===== src/rtl/divider.sv =====
// Multi-cycle restoring radix-2 divider for DIV/DIVU: one quotient bit per cycle,
// sign fix-up on completion, result held while start stays high.
module divider #(
  parameter int DATA_W = 32
) (
  input  logic                  clk,
  input  logic                  rst,
  input  logic                  start,
  input  logic                  signed_div,
  input  logic [DATA_W-1:0]     opv1,
  input  logic [DATA_W-1:0]     opv2,
  input  logic                  cancel,
  output logic [2*DATA_W-1:0]   result,
  output logic                  ready,
  output logic                  busy
);

  localparam int CNT_W = $clog2(DATA_W) + 1;

  typedef enum logic [1:0] {IDLE, DIVZERO, RUN, DONE} state_t;

  state_t              state_q;
  logic [CNT_W-1:0]    cnt_q;
  logic [DATA_W-1:0]   rem_q, quo_q, div_q;
  logic                negq_q, negr_q;
  logic                ready_q, busy_q;
  logic [2*DATA_W-1:0] result_q;

  logic [DATA_W:0]     r_sh, diff;
  logic [DATA_W-1:0]   rem_d, quo_d, q_fix, r_fix, abs1, abs2;

  always_comb begin
    // Shift the next dividend bit into the partial remainder and trial-subtract.
    // r_sh < 2*div_q, so the difference always fits DATA_W+1 bits signed.
    r_sh  = {rem_q, quo_q[DATA_W-1]};
    diff  = r_sh - {1'b0, div_q};
    rem_d = diff[DATA_W] ? r_sh[DATA_W-1:0] : diff[DATA_W-1:0];
    quo_d = {quo_q[DATA_W-2:0], ~diff[DATA_W]};
    q_fix = negq_q ? (~quo_q + 1'b1) : quo_q;
    r_fix = negr_q ? (~rem_q + 1'b1) : rem_q;
    abs1  = (signed_div && opv1[DATA_W-1]) ? (~opv1 + 1'b1) : opv1;
    abs2  = (signed_div && opv2[DATA_W-1]) ? (~opv2 + 1'b1) : opv2;
  end

  always_ff @(posedge clk) begin
    if (rst) begin
      state_q  <= IDLE;
      cnt_q    <= '0;
      rem_q    <= '0;
      quo_q    <= '0;
      div_q    <= '0;
      negq_q   <= 1'b0;
      negr_q   <= 1'b0;
      ready_q  <= 1'b0;
      busy_q   <= 1'b0;
      result_q <= '0;
    end else if (cancel) begin
      state_q  <= IDLE;
      cnt_q    <= '0;
      ready_q  <= 1'b0;
      busy_q   <= 1'b0;
      result_q <= '0;
    end else begin
      case (state_q)
        IDLE: begin
          if (start) begin
            negq_q  <= signed_div & (opv1[DATA_W-1] ^ opv2[DATA_W-1]);
            negr_q  <= signed_div & opv1[DATA_W-1];
            quo_q   <= abs1;
            div_q   <= abs2;
            rem_q   <= '0;
            cnt_q   <= '0;
            busy_q  <= 1'b1;
            state_q <= (opv2 == '0) ? DIVZERO : RUN;
          end
        end
        DIVZERO: begin
          // One stall cycle, then one more edge before the zero result is presented.
          if (cnt_q == '0) begin
            busy_q <= 1'b0;
            cnt_q  <= cnt_q + 1'b1;
          end else begin
            result_q <= '0;
            ready_q  <= 1'b1;
            state_q  <= DONE;
          end
        end
        RUN: begin
          if (cnt_q == CNT_W'(DATA_W)) begin
            result_q <= {r_fix, q_fix};
            ready_q  <= 1'b1;
            busy_q   <= 1'b0;
            state_q  <= DONE;
          end else begin
            rem_q <= rem_d;
            quo_q <= quo_d;
            cnt_q <= cnt_q + 1'b1;
          end
        end
        DONE: begin
          if (!start) begin
            ready_q  <= 1'b0;
            result_q <= '0;
            cnt_q    <= '0;
            state_q  <= IDLE;
          end
        end
        default: state_q <= IDLE;
      endcase
    end
  end

  assign result = result_q;
  assign ready  = ready_q;
  assign busy   = busy_q;

endmodule

===== config.mk =====
export PLATFORM = asap7
export DESIGN_NAME = divider
export DESIGN_NICKNAME = d
export VERILOG_FILES = /design/src/rtl/divider.sv
export SDC_FILE = /design/constraint.sdc
export NUM_CORES = 1
export LEC_CHECK = 0
export ABC_AREA = 1
export BUFFER_PORTS_ARGS = -buffer_cell BUFx2_ASAP7_75t_R
export CORE_MARGIN = 1.2
export CORE_UTILIZATION = 62
export CORNER = TC
export CTS_CLUSTER_DIAMETER = 5
export DETAILED_ROUTE_END_ITERATION = 7
export PLACE_DENSITY = 0.93
export REMOVE_ABC_BUFFERS = 1
export SKIP_LAST_GASP = 1
export SYNTH_ARGS = -nofsm -noshare
export SYNTH_HDL_FRONTEND = slang
export SYNTH_SLANG_ARGS = --single-unit

===== constraint.sdc =====
# times in ps, capacitances in fF
create_clock -name clk -period 540 [get_ports clk]
set_clock_uncertainty 5 [all_clocks]
set_input_delay 108 -clock clk [delete_from_list [all_inputs] [get_ports clk]]
set_output_delay 108 -clock clk [all_outputs]
set_load 10 [all_outputs]

==> results of run 1 <==
==> worst max-delay path: stages, from the launching register on <==
cell and delay [ps]:
DFFHQNx1 64, INVx1 31, NOR2x1 21, INVx1 18, FAx1 26, INVx1 24
OAI21x1 19, AOI21x1 24, NAND2x1 15, AOI21x1 19, OAI21x1 23, AOI21x1 46
NOR2x2 47, BUFx6f 42, AOI21x1 20, NAND2x1 14, AOI21x1 13
==> final cells by class <==
type                    count  area share [%]
repair buffers            156            5.19
inverters                 281            5.36
clock inverters            13           0.751
clock buffers              19            1.58
well taps                 136            1.72
flip-flops and latches    172            21.7
multi-input cells        1398            63.7
==> metrics by stage <==
| step | instance area (sq um) | hold slack (ps) |
|---|---|---|
| global route | 231 | 31.8 |
| floorplan | 210 | 46.4 |
| finish | 231 | 36.4 |
| global placement | 226 | 47.8 |
| detailed placement | 226 | 48.8 |
| CTS | 231 | 35.6 |
==> registers in the layout, indices dropped and copies added (netlist names) <==
| register | count |
|---|---|
| ready | 1 |
| busy | 1 |
| state_q | 2 |
| rem_q | 32 |
| div_q | 32 |
| negr_q | 1 |
| negq_q | 1 |
| quo_q | 32 |
| cnt_q | 6 |
| result | 64 |
==> layout by cell type (no fill, tap or decap), drive strengths merged, types with 95 or more instances in the layout <==
master / netlist / layout
NOR2: 147 / 147
DFFHQN: 172 / 172
NAND2: 292 / 292
BUF: 93 / 175
OAI21: 106 / 106
AND2: 95 / 95
AO21: 144 / 144
INV: 281 / 292
AOI21: 252 / 252
OA21: 101 / 101
==> Yosys cell counts, drive strengths merged, types with 3 or more instances <==
cell type  instances
OR4                5
AOI21            252
NAND3             21
DFFHQN           172
XOR2              88
BUF               93
INV              281
NOR2             147
OA21             101
OA211              5
AND2              95
AO21             144
OAI21            106
OA22               3
AND3              45
NOR3               5
OR2                4
NAND2            292
OR3               39
XNOR2             33
MAJ                3
AND4               5
==> metal layers <==
| layer | vias up | routed length (microns) | share of wire, % |
|---|---|---|---|
| M1 | 6387 | - | - |
| M2 | 8720 | 1630 | 34 |
| M3 | 1195 | 2340 | 49 |
| M4 | 130 | 653 | 14 |
| M5 | 2 | 135 | 2.8 |
| M6 | 0 | 1 | 0.021 |
| M7 | - | 0 | 0 |
==> kinds of logic (layout without fill, tap and decap cells) <==
family,count (synthesis),count (layout)
buffers and inverters,374,469
DFF,172,172
and+or+nand+nor,660,660
adders and majority gates,4,4
AOI/OAI and AO/OA,613,613
xor gates and xnor gates,121,121
==> how the worst max path moves through the flow <==
stage	to	slack (ps)	startpoint
floorplan	quo_q[12]	-337	state_q[0]
global placement	rem_q[31]	63	quo_q[31]
detailed placement	rem_q[29]	52	quo_q[31]
CTS	rem_q[29]	46	quo_q[31]
global route	rem_q[26]	26	quo_q[31]
finish	rem_q[31]	45	quo_q[31]
==> where the power goes <==
part	switching (mW)	internal, mW
Combinational	0.187	0.129
Clock	0.165	0.154
Sequential	0.0169	0.395
Total	0.369	0.678
==> reports/metrics.cfg, run 1 <==
[synthesis]
synthAdderAreaFrac_pct=0.275
yosysUniqueCellTypes=37
synth_compound_area_share_pct=30.4
synth_comb_area_leader=compound AO/OA/AOI/OAI gates
yosysWarnings=1
synth_area_sq_um=217
syn_avg_cell_area_sq_um=0.112
ys_seq_area_share_pct=23.1
synth.area.top_cells=DFFHQNx1, AOI21x1, NAND2x1
synthArstFlopShare_pct=0
yosys_register_bits=172
synthFlopType=DFFHQNx1
synthSimpleGateAreaFrac_pct=28.1
syn_inst=1944
synth_top_area_cell=DFFHQNx1
synthXorXnorAreaFrac_pct=8.97
synth_top_area_share_pct=23.1

[floorplan]
fp.dieH_microns=21.1
start_util_pct=63.5
fp.dieW_microns=21.1
core_sq_um=342
die_area_sq_um=446
fp-row-count=68
ios=135

[timing]
hold_viol=0
relSlewSlack_pct=27.9
finalSetupViolations=0
finalCritPeriodShare_pct=91.7
finalSetupTns_ps=0
tightestPinTransition_ps=231
worst_slack_ps=44.9
rsz0062_at_grt=false
slew_violations=0
min_period_ps=495
fmax_ghz=2.02

[grt]
grt_overflow=0
grt_max_degree=78
use_m3_pct=26.3
use_m4_pct=3.98
grt_first_pass_wirelength_mm=7.55
grt_use_total_pct=12.8
grt_pass1_vias=15300
grt_use_m2_pct=28.9
top_usage_layer=M2

[worst_setup_path]
path_class=reg -> reg
start_kind=flop
critPathMaxFanout=20
r2r_end=rem_q[31]
reg2reg_slack_ps=45
cp.arrival_ps=562
cp-end-kind=flop
reg2regPathDepth=16
critPathRequiredTime_ps=607
rr_startpoint=quo_q[31]

[cts]
clkTransAtPathRegs_ps=18
ctsHoldBuffers=0
clk_latency_ps=95
htreeDepth=4
cts.repair.resized=0
cts_buffer_depth=2
cts_tree=built
cts_setup_buffers=0
cts-root-buf=BUFx4
clock-sinks=172
cts-buffers-inserted=17

[finish]
fillCellCount=1611
drive_above_1_share_pct=26.4
synthToLayoutAreaGrowth_pct=6.34
utilization_pct=67.5
multi_input_area_sq_um=147
nets=2096
fin_cells=2175
ff_latch_area_sq_um=50.2
diodes=0

[outcome]
status=finished clean

[min_path]
hold_path_class=in -> reg
min_to=div_q[30]
hold_depth=3
holdCritStartpoint=opv2[30]

[detailed_routing]
detail-route-antenna-nets=0
vias_per_cell=7.56
wirelength_mm=4.77
route.vias.total=16400
wl_per_cell_microns=2.19
first_pass_iters=4
drt_iter0_drc=335
drc=0

[placed_design]
place_hpwl_mm=3.68
pre_cts_slack_ps=52.5
dpl.cell_count=2143
place_congestion=0.601
io_buffer_count=134

[power_and_ir_drop]
powerDensity_nw_per_um2=4530
ir_drop_mv=2.40
fin_total_pwr_mw=1.05
p_leak_nw=216

[run]
cap_viol_max_count=0

No activity file was read; power rests on OpenSTA's default activity.
==> run 2, diff against run 1 <==
--- a/config.mk
+++ b/config.mk
@@ -8,11 +8,11 @@
 export ABC_AREA = 1
 export BUFFER_PORTS_ARGS = -buffer_cell BUFx2_ASAP7_75t_R
 export CORE_MARGIN = 1.2
-export CORE_UTILIZATION = 62
+export CORE_UTILIZATION = 33
 export CORNER = TC
 export CTS_CLUSTER_DIAMETER = 5
 export DETAILED_ROUTE_END_ITERATION = 7
-export PLACE_DENSITY = 0.93
+export PLACE_DENSITY = 0.6
 export REMOVE_ABC_BUFFERS = 1
 export SKIP_LAST_GASP = 1
 export SYNTH_ARGS = -nofsm -noshare
==> constraint.sdc (replaced) <==
# times in ps, capacitances in fF
create_clock -name clk -period 540 [get_ports clk]
set_clock_uncertainty 5 [all_clocks]
set_input_delay 54 -clock clk [delete_from_list [all_inputs] [get_ports clk]]
set_output_delay 54 -clock clk [all_outputs]
set_load 10 [all_outputs]
==> run 2 against run 1 <==
  * Sequential share of layout area down 0.72 points
  * First-iteration DRC count fell by 25%
  * Hold slack got worse by 32 ps
  * Via count fell by 2.1%
  * Final area up 3.4%
  * Critical path depth did not move
  * Clock power rose by 60%
  * Die area grew 77%
  * Setup slack got worse by 7.3 ps
  * Core utilization decreased by 31 points
  * Power increased by 19%
  * Count of clock-buffer cells in the layout grew 5
  * Highest routed layer unchanged
==> reports/metrics.cfg, run 2 (synthesis gave the netlist of run 1 again) <==
[outcome]
status=finished clean

[cts]
cts-buffers-inserted=17  ; unchanged
cts_buffer_depth=2  ; unchanged
cts_tree=built
cts.repair.resized=0  ; unchanged
clkTransAtPathRegs_ps=15  ; -3 ps
clock-sinks=172  ; unchanged
clk_latency_ps=85  ; -10 ps
htreeDepth=4  ; unchanged
cts-root-buf=BUFx8

[finish]
layout_commonest_cell=NAND2x1
largest_register_ffs=64  ; unchanged
synthToLayoutAreaGrowth_pct=9.99
nets=2113  ; +0.81%
postLayoutCellArea_sq_um=239  ; +3.4%
layout_common_cells=NAND2x1, INVx1, AOI21x1, DFFHQNx1, BUFx2
fin_cells=2292  ; +5.4%
fillCellCount=3314  ; +110%
diodes=0  ; unchanged
drive_above_1_share_pct=27.0  ; +0.61 points

[grt]
grt_max_degree=57  ; -27%
grt_first_pass_wirelength_mm=8.25  ; +9.2%
grt_pass1_vias=14900  ; -3.0%
grt_use_total_pct=8.29  ; -4.5 points
grt_use_m2_pct=20.5  ; -8.4 points
use_m4_pct=2.43  ; -1.5 points
use_m3_pct=15.6  ; -11 points
top_usage_layer=M2
grt_overflow=0  ; unchanged

[power_and_ir_drop]
powerDensity_nw_per_um2=5200  ; +15%
fin_total_pwr_mw=1.24  ; +19%
p_leak_nw=224  ; +3.7%
ir_drop_mv=2.58  ; +7.6%

[detailed_routing]
wl_per_cell_microns=2.35  ; +7.1%
vias_per_cell=7.02  ; -7.1%
drc=0  ; unchanged
detail-route-antenna-nets=0  ; unchanged
first_pass_iters=4  ; unchanged
wirelength_mm=5.38  ; +13%
drt_iter0_drc=251  ; -25%
route.vias.total=16100  ; -2.1%

[placed_design]
place_hpwl_mm=4.26  ; +16%
place_congestion=0.592  ; -1.4%
dpl_cell_area_sq_um=229  ; +1.4%
dpl.cell_count=2245  ; +4.8%
io_buffer_count=134  ; unchanged

[floorplan]
start_util_pct=33.4  ; -30 points
ios=135  ; unchanged
fp-row-count=94  ; +38%
die_area_sq_um=787  ; +77%
core_sq_um=650  ; +90%
fp.dieH_microns=28.1  ; +33%
fp.dieW_microns=28.1  ; +33%

[timing]
hold_viol=0  ; unchanged
min_period_ps=502  ; +7.26 ps
rsz0062_at_grt=false
fmax_ghz=1.99  ; -1.4%
slew_violations=0  ; unchanged
tightestPinTransition_ps=219  ; -11.6 ps
finalCritPeriodShare_pct=93.0  ; +1.3 points
finalSetupViolations=0  ; unchanged
relSlewSlack_pct=31.5  ; +3.6 points

[worst_setup_path]
cp_top_family=compound AO/OA/AOI/OAI gates
cp.arrival_ps=559  ; -3 ps
cp_cell_sequence=INVx1, NOR2x1, INVx1, FAx1, INVx1, OAI21x1, AOI21x1, NAND2x1, AOI21x1, OAI21x1, AOI21x1, NOR2x2, BUFx3, AOI21x1, NAND2x1, AOI21x1
path_class=reg -> reg
critPathRequiredTime_ps=596  ; -10 ps
critPathMaxFanout=12  ; -40%
cp-end-kind=flop
start_kind=flop
cp_num_buf_inv=4  ; unchanged
critPathSlowestCell=DFFHQNx1
critPathMaxStageDelay_ps=63  ; about the same
cpMostUsedCell=AOI21x1
reg2reg_slack_ps=38  ; -7 ps

[min_path]
hold_path_class=in -> reg

[run]
cap_viol_max_count=0  ; unchanged

## run 2: cell types whose count changed in the layout (fill, tap and decap cells not counted), moves of 2 or more
cell	previous run	this run
BUFx10	17	1
BUFx16f	0	16
BUFx2	134	148
BUFx24	0	5
BUFx3	18	20
CKINVDCx5p33	2	0
CKINVDCx6p67	0	2
INVx3	4	2
INVx6	4	2
## run 2: layer usage
metal	share of wire (%)	up-vias	wire length, microns
M6	0.074	0	4
M2	43	8779	2290
M5	2.8	4	148
M1	-	6420	-
M4	9.1	121	489
M3	45	770	2440
M7	0	-	0
## run 2: cell type report
cell class / count / area [sq um] / share of cell area, %
clock inverter: 8 / 1.31 / 0.549
multi-input combinational: 1398 / 147 / 61.6
sequential: 172 / 50.2 / 21.0
clock buffer: 24 / 7.81 / 3.27
timing repair buffer: 173 / 13.3 / 5.55
tap: 236 / 6.88 / 2.88
inverter: 281 / 12.4 / 5.18
## run 2: power breakdown
group          total (mW)  switching (mW)  internal [mW]
Sequential          0.414          0.0162          0.397
Clock               0.509           0.187          0.323
Combinational       0.319           0.188          0.131
Total                1.24           0.391          0.851
## run 2: path summary, 6_finish.rpt
| path | startpoint | end | cells after the start |
|---|---|---|---|
| setup / recovery | quo_q[31] | rem_q[23] | 16 |
| hold / removal | opv2[18] | div_q[18] | 3 |
| setup reg to reg | quo_q[31] | rem_q[23] | 16 |
| hold reg to reg | ready | ready | 1 |
## run 2: through the flow
stage | setup WS (ps) | TNS (ps) | utilization, % | hold WS, ps
after floorplan | -337 | -33298 | - | 43.7
after detailed placement | 43.3 | 0 | 35.2 | 49.4
after CTS | 40.3 | 0 | 36.8 | 0.706
after global routing | 13.0 | 0 | 36.8 | 0.504
final | 37.7 | 0 | 36.8 | 4.58
after global placement | 51.8 | 0 | 35.2 | 48.3
## run 2: worst register-to-register path: cells and delay by family (launching register included)
family                     cells  stage delay (ps)
adders and majority gates      1               26
buffers and inverters          4              119
AOI/OAI and AO/OA              7              164
and+or+nand+nor                4              106
DFF                            1               63
## run 2: timing repair
item	in CTS	in global routing
hold endpoints to repair	15	0
hold buffers	15	0
setup buffers	0	0
==> run 3, diff against run 2 <==
--- a/config.mk
+++ b/config.mk
@@ -5,14 +5,15 @@
 export SDC_FILE = /design/constraint.sdc
 export NUM_CORES = 1
 export LEC_CHECK = 0
-export ABC_AREA = 1
+export ABC_AREA = 0
 export BUFFER_PORTS_ARGS = -buffer_cell BUFx2_ASAP7_75t_R
+export CAP_MARGIN = 25
 export CORE_MARGIN = 1.2
 export CORE_UTILIZATION = 33
 export CORNER = TC
 export CTS_CLUSTER_DIAMETER = 5
 export DETAILED_ROUTE_END_ITERATION = 7
-export PLACE_DENSITY = 0.6
+export PLACE_DENSITY = 0.61
 export REMOVE_ABC_BUFFERS = 1
 export SKIP_LAST_GASP = 1
 export SYNTH_ARGS = -nofsm -noshare
==> run 3 against run 2 <==
  * Count of clock-buffer cells in the layout increased by 3
  * Global-route usage decreased by 0.76 points
  * Routed wire length decreased by 21%
  * Non-clock buffer count increased by 2
  * Register-to-register slack got worse by 9 ps
  * Via count decreased by 16%
  * Final area decreased by 14%
  * Synthesized area decreased by 15%
  * Clock power increased by 3%
  * Sequential power about the same
  * Core utilization increased by 0.63 points
  * Maximum frequency decreased by 1.8%
  * Highest routed layer is now M5
==> reports/metrics.cfg, run 3 <==
[power_and_ir_drop]
sw_frac_of_total_pct=25.8  ; -5.7 points
p_clk_share_pct=44.2  ; +3.2 points
ir_drop_mv=2.36  ; -8.6%
powerDensity_nw_per_um2=5780  ; +11%
switching_power_uw=305  ; -22%
p_int_uw=878  ; +3.2%
p_leak_nw=206  ; -7.8%
power_frac_seq_pct=35.3  ; +2.0 points
fin_total_pwr_mw=1.18  ; -4.8%
comb_power_share_pct=20.5  ; -5.2 points

[cts]
cts-root-buf=BUFx8
clkTransAtPathRegs_ps=13  ; -2 ps
cts-buffers-inserted=17  ; unchanged
ctsHoldBuffers=8  ; -7
cts_buffer_depth=2  ; unchanged
cts.repair.resized=0  ; unchanged
clk_latency_ps=82  ; -2 ps
clock-sinks=172  ; unchanged
cts_tree=built
cts_setup_buffers=0  ; unchanged
htreeDepth=4  ; unchanged

[grt]
grt_overflow=0  ; unchanged
grt_first_pass_wirelength_mm=6.55  ; -21%
grt_use_m2_pct=17.5  ; -3.0 points
grt_max_degree=53  ; -7.0%
use_m4_pct=1.30  ; -1.1 points
use_m3_pct=15.2  ; -0.40 points
top_usage_layer=M2
grt_use_total_pct=7.54  ; -0.76 points
grt_pass1_vias=12400  ; -17%

[finish]
synthToLayoutAreaGrowth_pct=11.1
nets=1647  ; -22%
fin_cells=1762  ; -23%
largest_register_ffs=64  ; unchanged
utilization_pct=37.4  ; +0.63 points
drive_above_1_share_pct=43.6  ; +17 points
fillCellCount=2624  ; -21%
diodes=0  ; unchanged
layout_common_cells=DFFHQNx1, XNOR2x2, BUFx2, INVx1, AND2x2
layout_commonest_cell=DFFHQNx1

[worst_setup_path]
critPathRequiredTime_ps=600  ; +4 ps
rr_startpoint=div_q[0]
critPathMaxFanout=23  ; +11
reg2regPathDepth=14  ; -2
reg2reg_slack_ps=29  ; -9 ps
critPathMaxStageDelay_ps=60  ; -3 ps
cp.arrival_ps=572  ; +13 ps
critPathSlowestCell=XNOR2x2
r2r_end=rem_q[31]
cpMostUsedCell=AO21x1
cp-end-kind=flop
start_kind=flop
path_class=reg -> reg
cp_cell_sequence=INVx1, NAND2x1, FAx1, NOR2x1, MAJx2, OA21x2, OR2x2, AO21x1, AO21x1, XNOR2x2, BUFx3, OR4x1, OAI21x1, AO21x1

[detailed_routing]
route.vias.total=13500  ; -16%
wirelength_mm=4.27  ; -21%
drc=0  ; unchanged
vias_per_cell=7.68  ; +9.3%
drt_iter0_drc=290  ; +16%
detail-route-antenna-nets=0  ; unchanged
wl_per_cell_microns=2.42  ; +3.2%
first_pass_iters=4  ; unchanged

[synthesis]
yosysMostFrequentCell=DFFHQNx1
synth.area.top_cells=DFFHQNx1, XNOR2x2, AND2x2
synth_top_area_cell=DFFHQNx1
yosysWarnings=1  ; unchanged
syn_inst=1479  ; -24%
ys_seq_area_share_pct=27.3  ; +4.2 points
syn_avg_cell_area_sq_um=0.124  ; +11%
synthFlopType=DFFHQNx1
synth_area_sq_um=184  ; -15%
synth_common_cells=DFFHQNx1, XNOR2x2, INVx1
synth_top_area_share_pct=27.3  ; +4.2 points
synthArstFlopShare_pct=0  ; unchanged
yosysUniqueCellTypes=35  ; -5.4%
yosys_register_bits=172  ; unchanged

[placed_design]
place_congestion=0.570  ; -3.8%
io_buffer_count=134  ; unchanged
dpl.cell_count=1722  ; -23%
place_hpwl_mm=3.21  ; -25%

[min_path]
min_to=div_q[23]
hold_depth=3  ; unchanged
holdCritStartpoint=opv2[23]
hold_path_class=in -> reg

[floorplan]
start_util_pct=33.7  ; +0.22 points
ios=135  ; unchanged
fp-row-count=86  ; -8.5%
core_sq_um=547  ; -16%
fp.dieW_microns=26.0  ; -7.3%
die_area_sq_um=677  ; -14%
fp.dieH_microns=26.0  ; -7.3%

[timing]
rsz0062_at_grt=false
min_period_ps=511  ; +9.00 ps
hold_viol=0  ; unchanged
finalSetupViolations=0  ; unchanged
whs_ps=7.14  ; +2.56 ps
finalSetupTns_ps=0  ; unchanged
slew_violations=0  ; unchanged
fmax_ghz=1.96  ; -1.8%
relSlewSlack_pct=48.5  ; +17 points
tightestPinTransition_ps=165  ; -54.3 ps
finalCritPeriodShare_pct=94.7  ; +1.7 points

[run]
cap_viol_max_count=0  ; unchanged

[outcome]
status=finished clean

-- run 3: cell families after synthesis --
group | after synthesis | synth area share (%)
and+or+nand+nor | 461 | 22.5
adders and majority gates | 13 | 0.967
buffers and inverters | 232 | 7.07
xor gates and xnor gates | 187 | 16.3
AOI/OAI and AO/OA | 414 | 25.9
DFF | 172 | 27.3
-- run 3: worst max-delay path: cells and delay by family (launching register included) --
family,cells,cell delay [ps]
AOI/OAI and AO/OA,5,124
xor gates and xnor gates,1,60
adders and majority gates,2,79
buffers and inverters,2,64
DFF,1,48
and+or+nand+nor,4,112
-- run 3: metrics by stage --
step,area [sq um],worst slack [ps]
2_1_floorplan,177,-135
3_3_place_gp,195,20.6
3_5_place_dp,195,19.7
4_1_cts,204,29.1
5_1_grt,204,7.22
6_report,204,28.7
-- run 3: final cells by class --
class	count	area [sq um]	share of cell area (%)
Clock buffer	27	8.66	4.23
Clock inverter	5	0.467	0.228
Inverter	136	5.96	2.92
Multi-Input combinational cell	1075	121	59.1
Sequential cell	172	50.2	24.5
Tap cell	172	5.02	2.45
Timing Repair Buffer	175	13.4	6.53
-- run 3: worst max path at each step --
| stage | endpoint | from | cells after the start |
|---|---|---|---|
| after global placement | state_q[0] | opv2[3] | 11 |
| after CTS | rem_q[19] | div_q[0] | 13 |
| after detailed placement | state_q[0] | opv2[3] | 11 |
| after floorplan | result[24] | state_q[1] | 5 |
| after global routing | rem_q[25] | div_q[0] | 14 |
| final | rem_q[31] | div_q[0] | 14 |
-- run 3: per-layer routing --
metal  routed length [microns]  vias up  share of wire [%]
M1                           -     5324                  -
M2                        1760     7441                 41
M3                        2060      628                 48
M4                         256      136                6.0
M5                         191        0                4.5
M6                           0        0                  0
M7                           0        -                  0
-- run 3: power by group through the flow --
| stage | Sequential [mW] | Clock [mW] | Combinational [mW] |
|---|---|---|---|
| after floorplan | 0.426 | 0 | 0.199 |
| after global placement | 0.428 | 0 | 0.240 |
| after detailed placement | 0.428 | 0 | 0.242 |
| after CTS | 0.417 | 0.528 | 0.243 |
| after global routing | 0.418 | 0.538 | 0.254 |
| final | 0.417 | 0.523 | 0.243 |
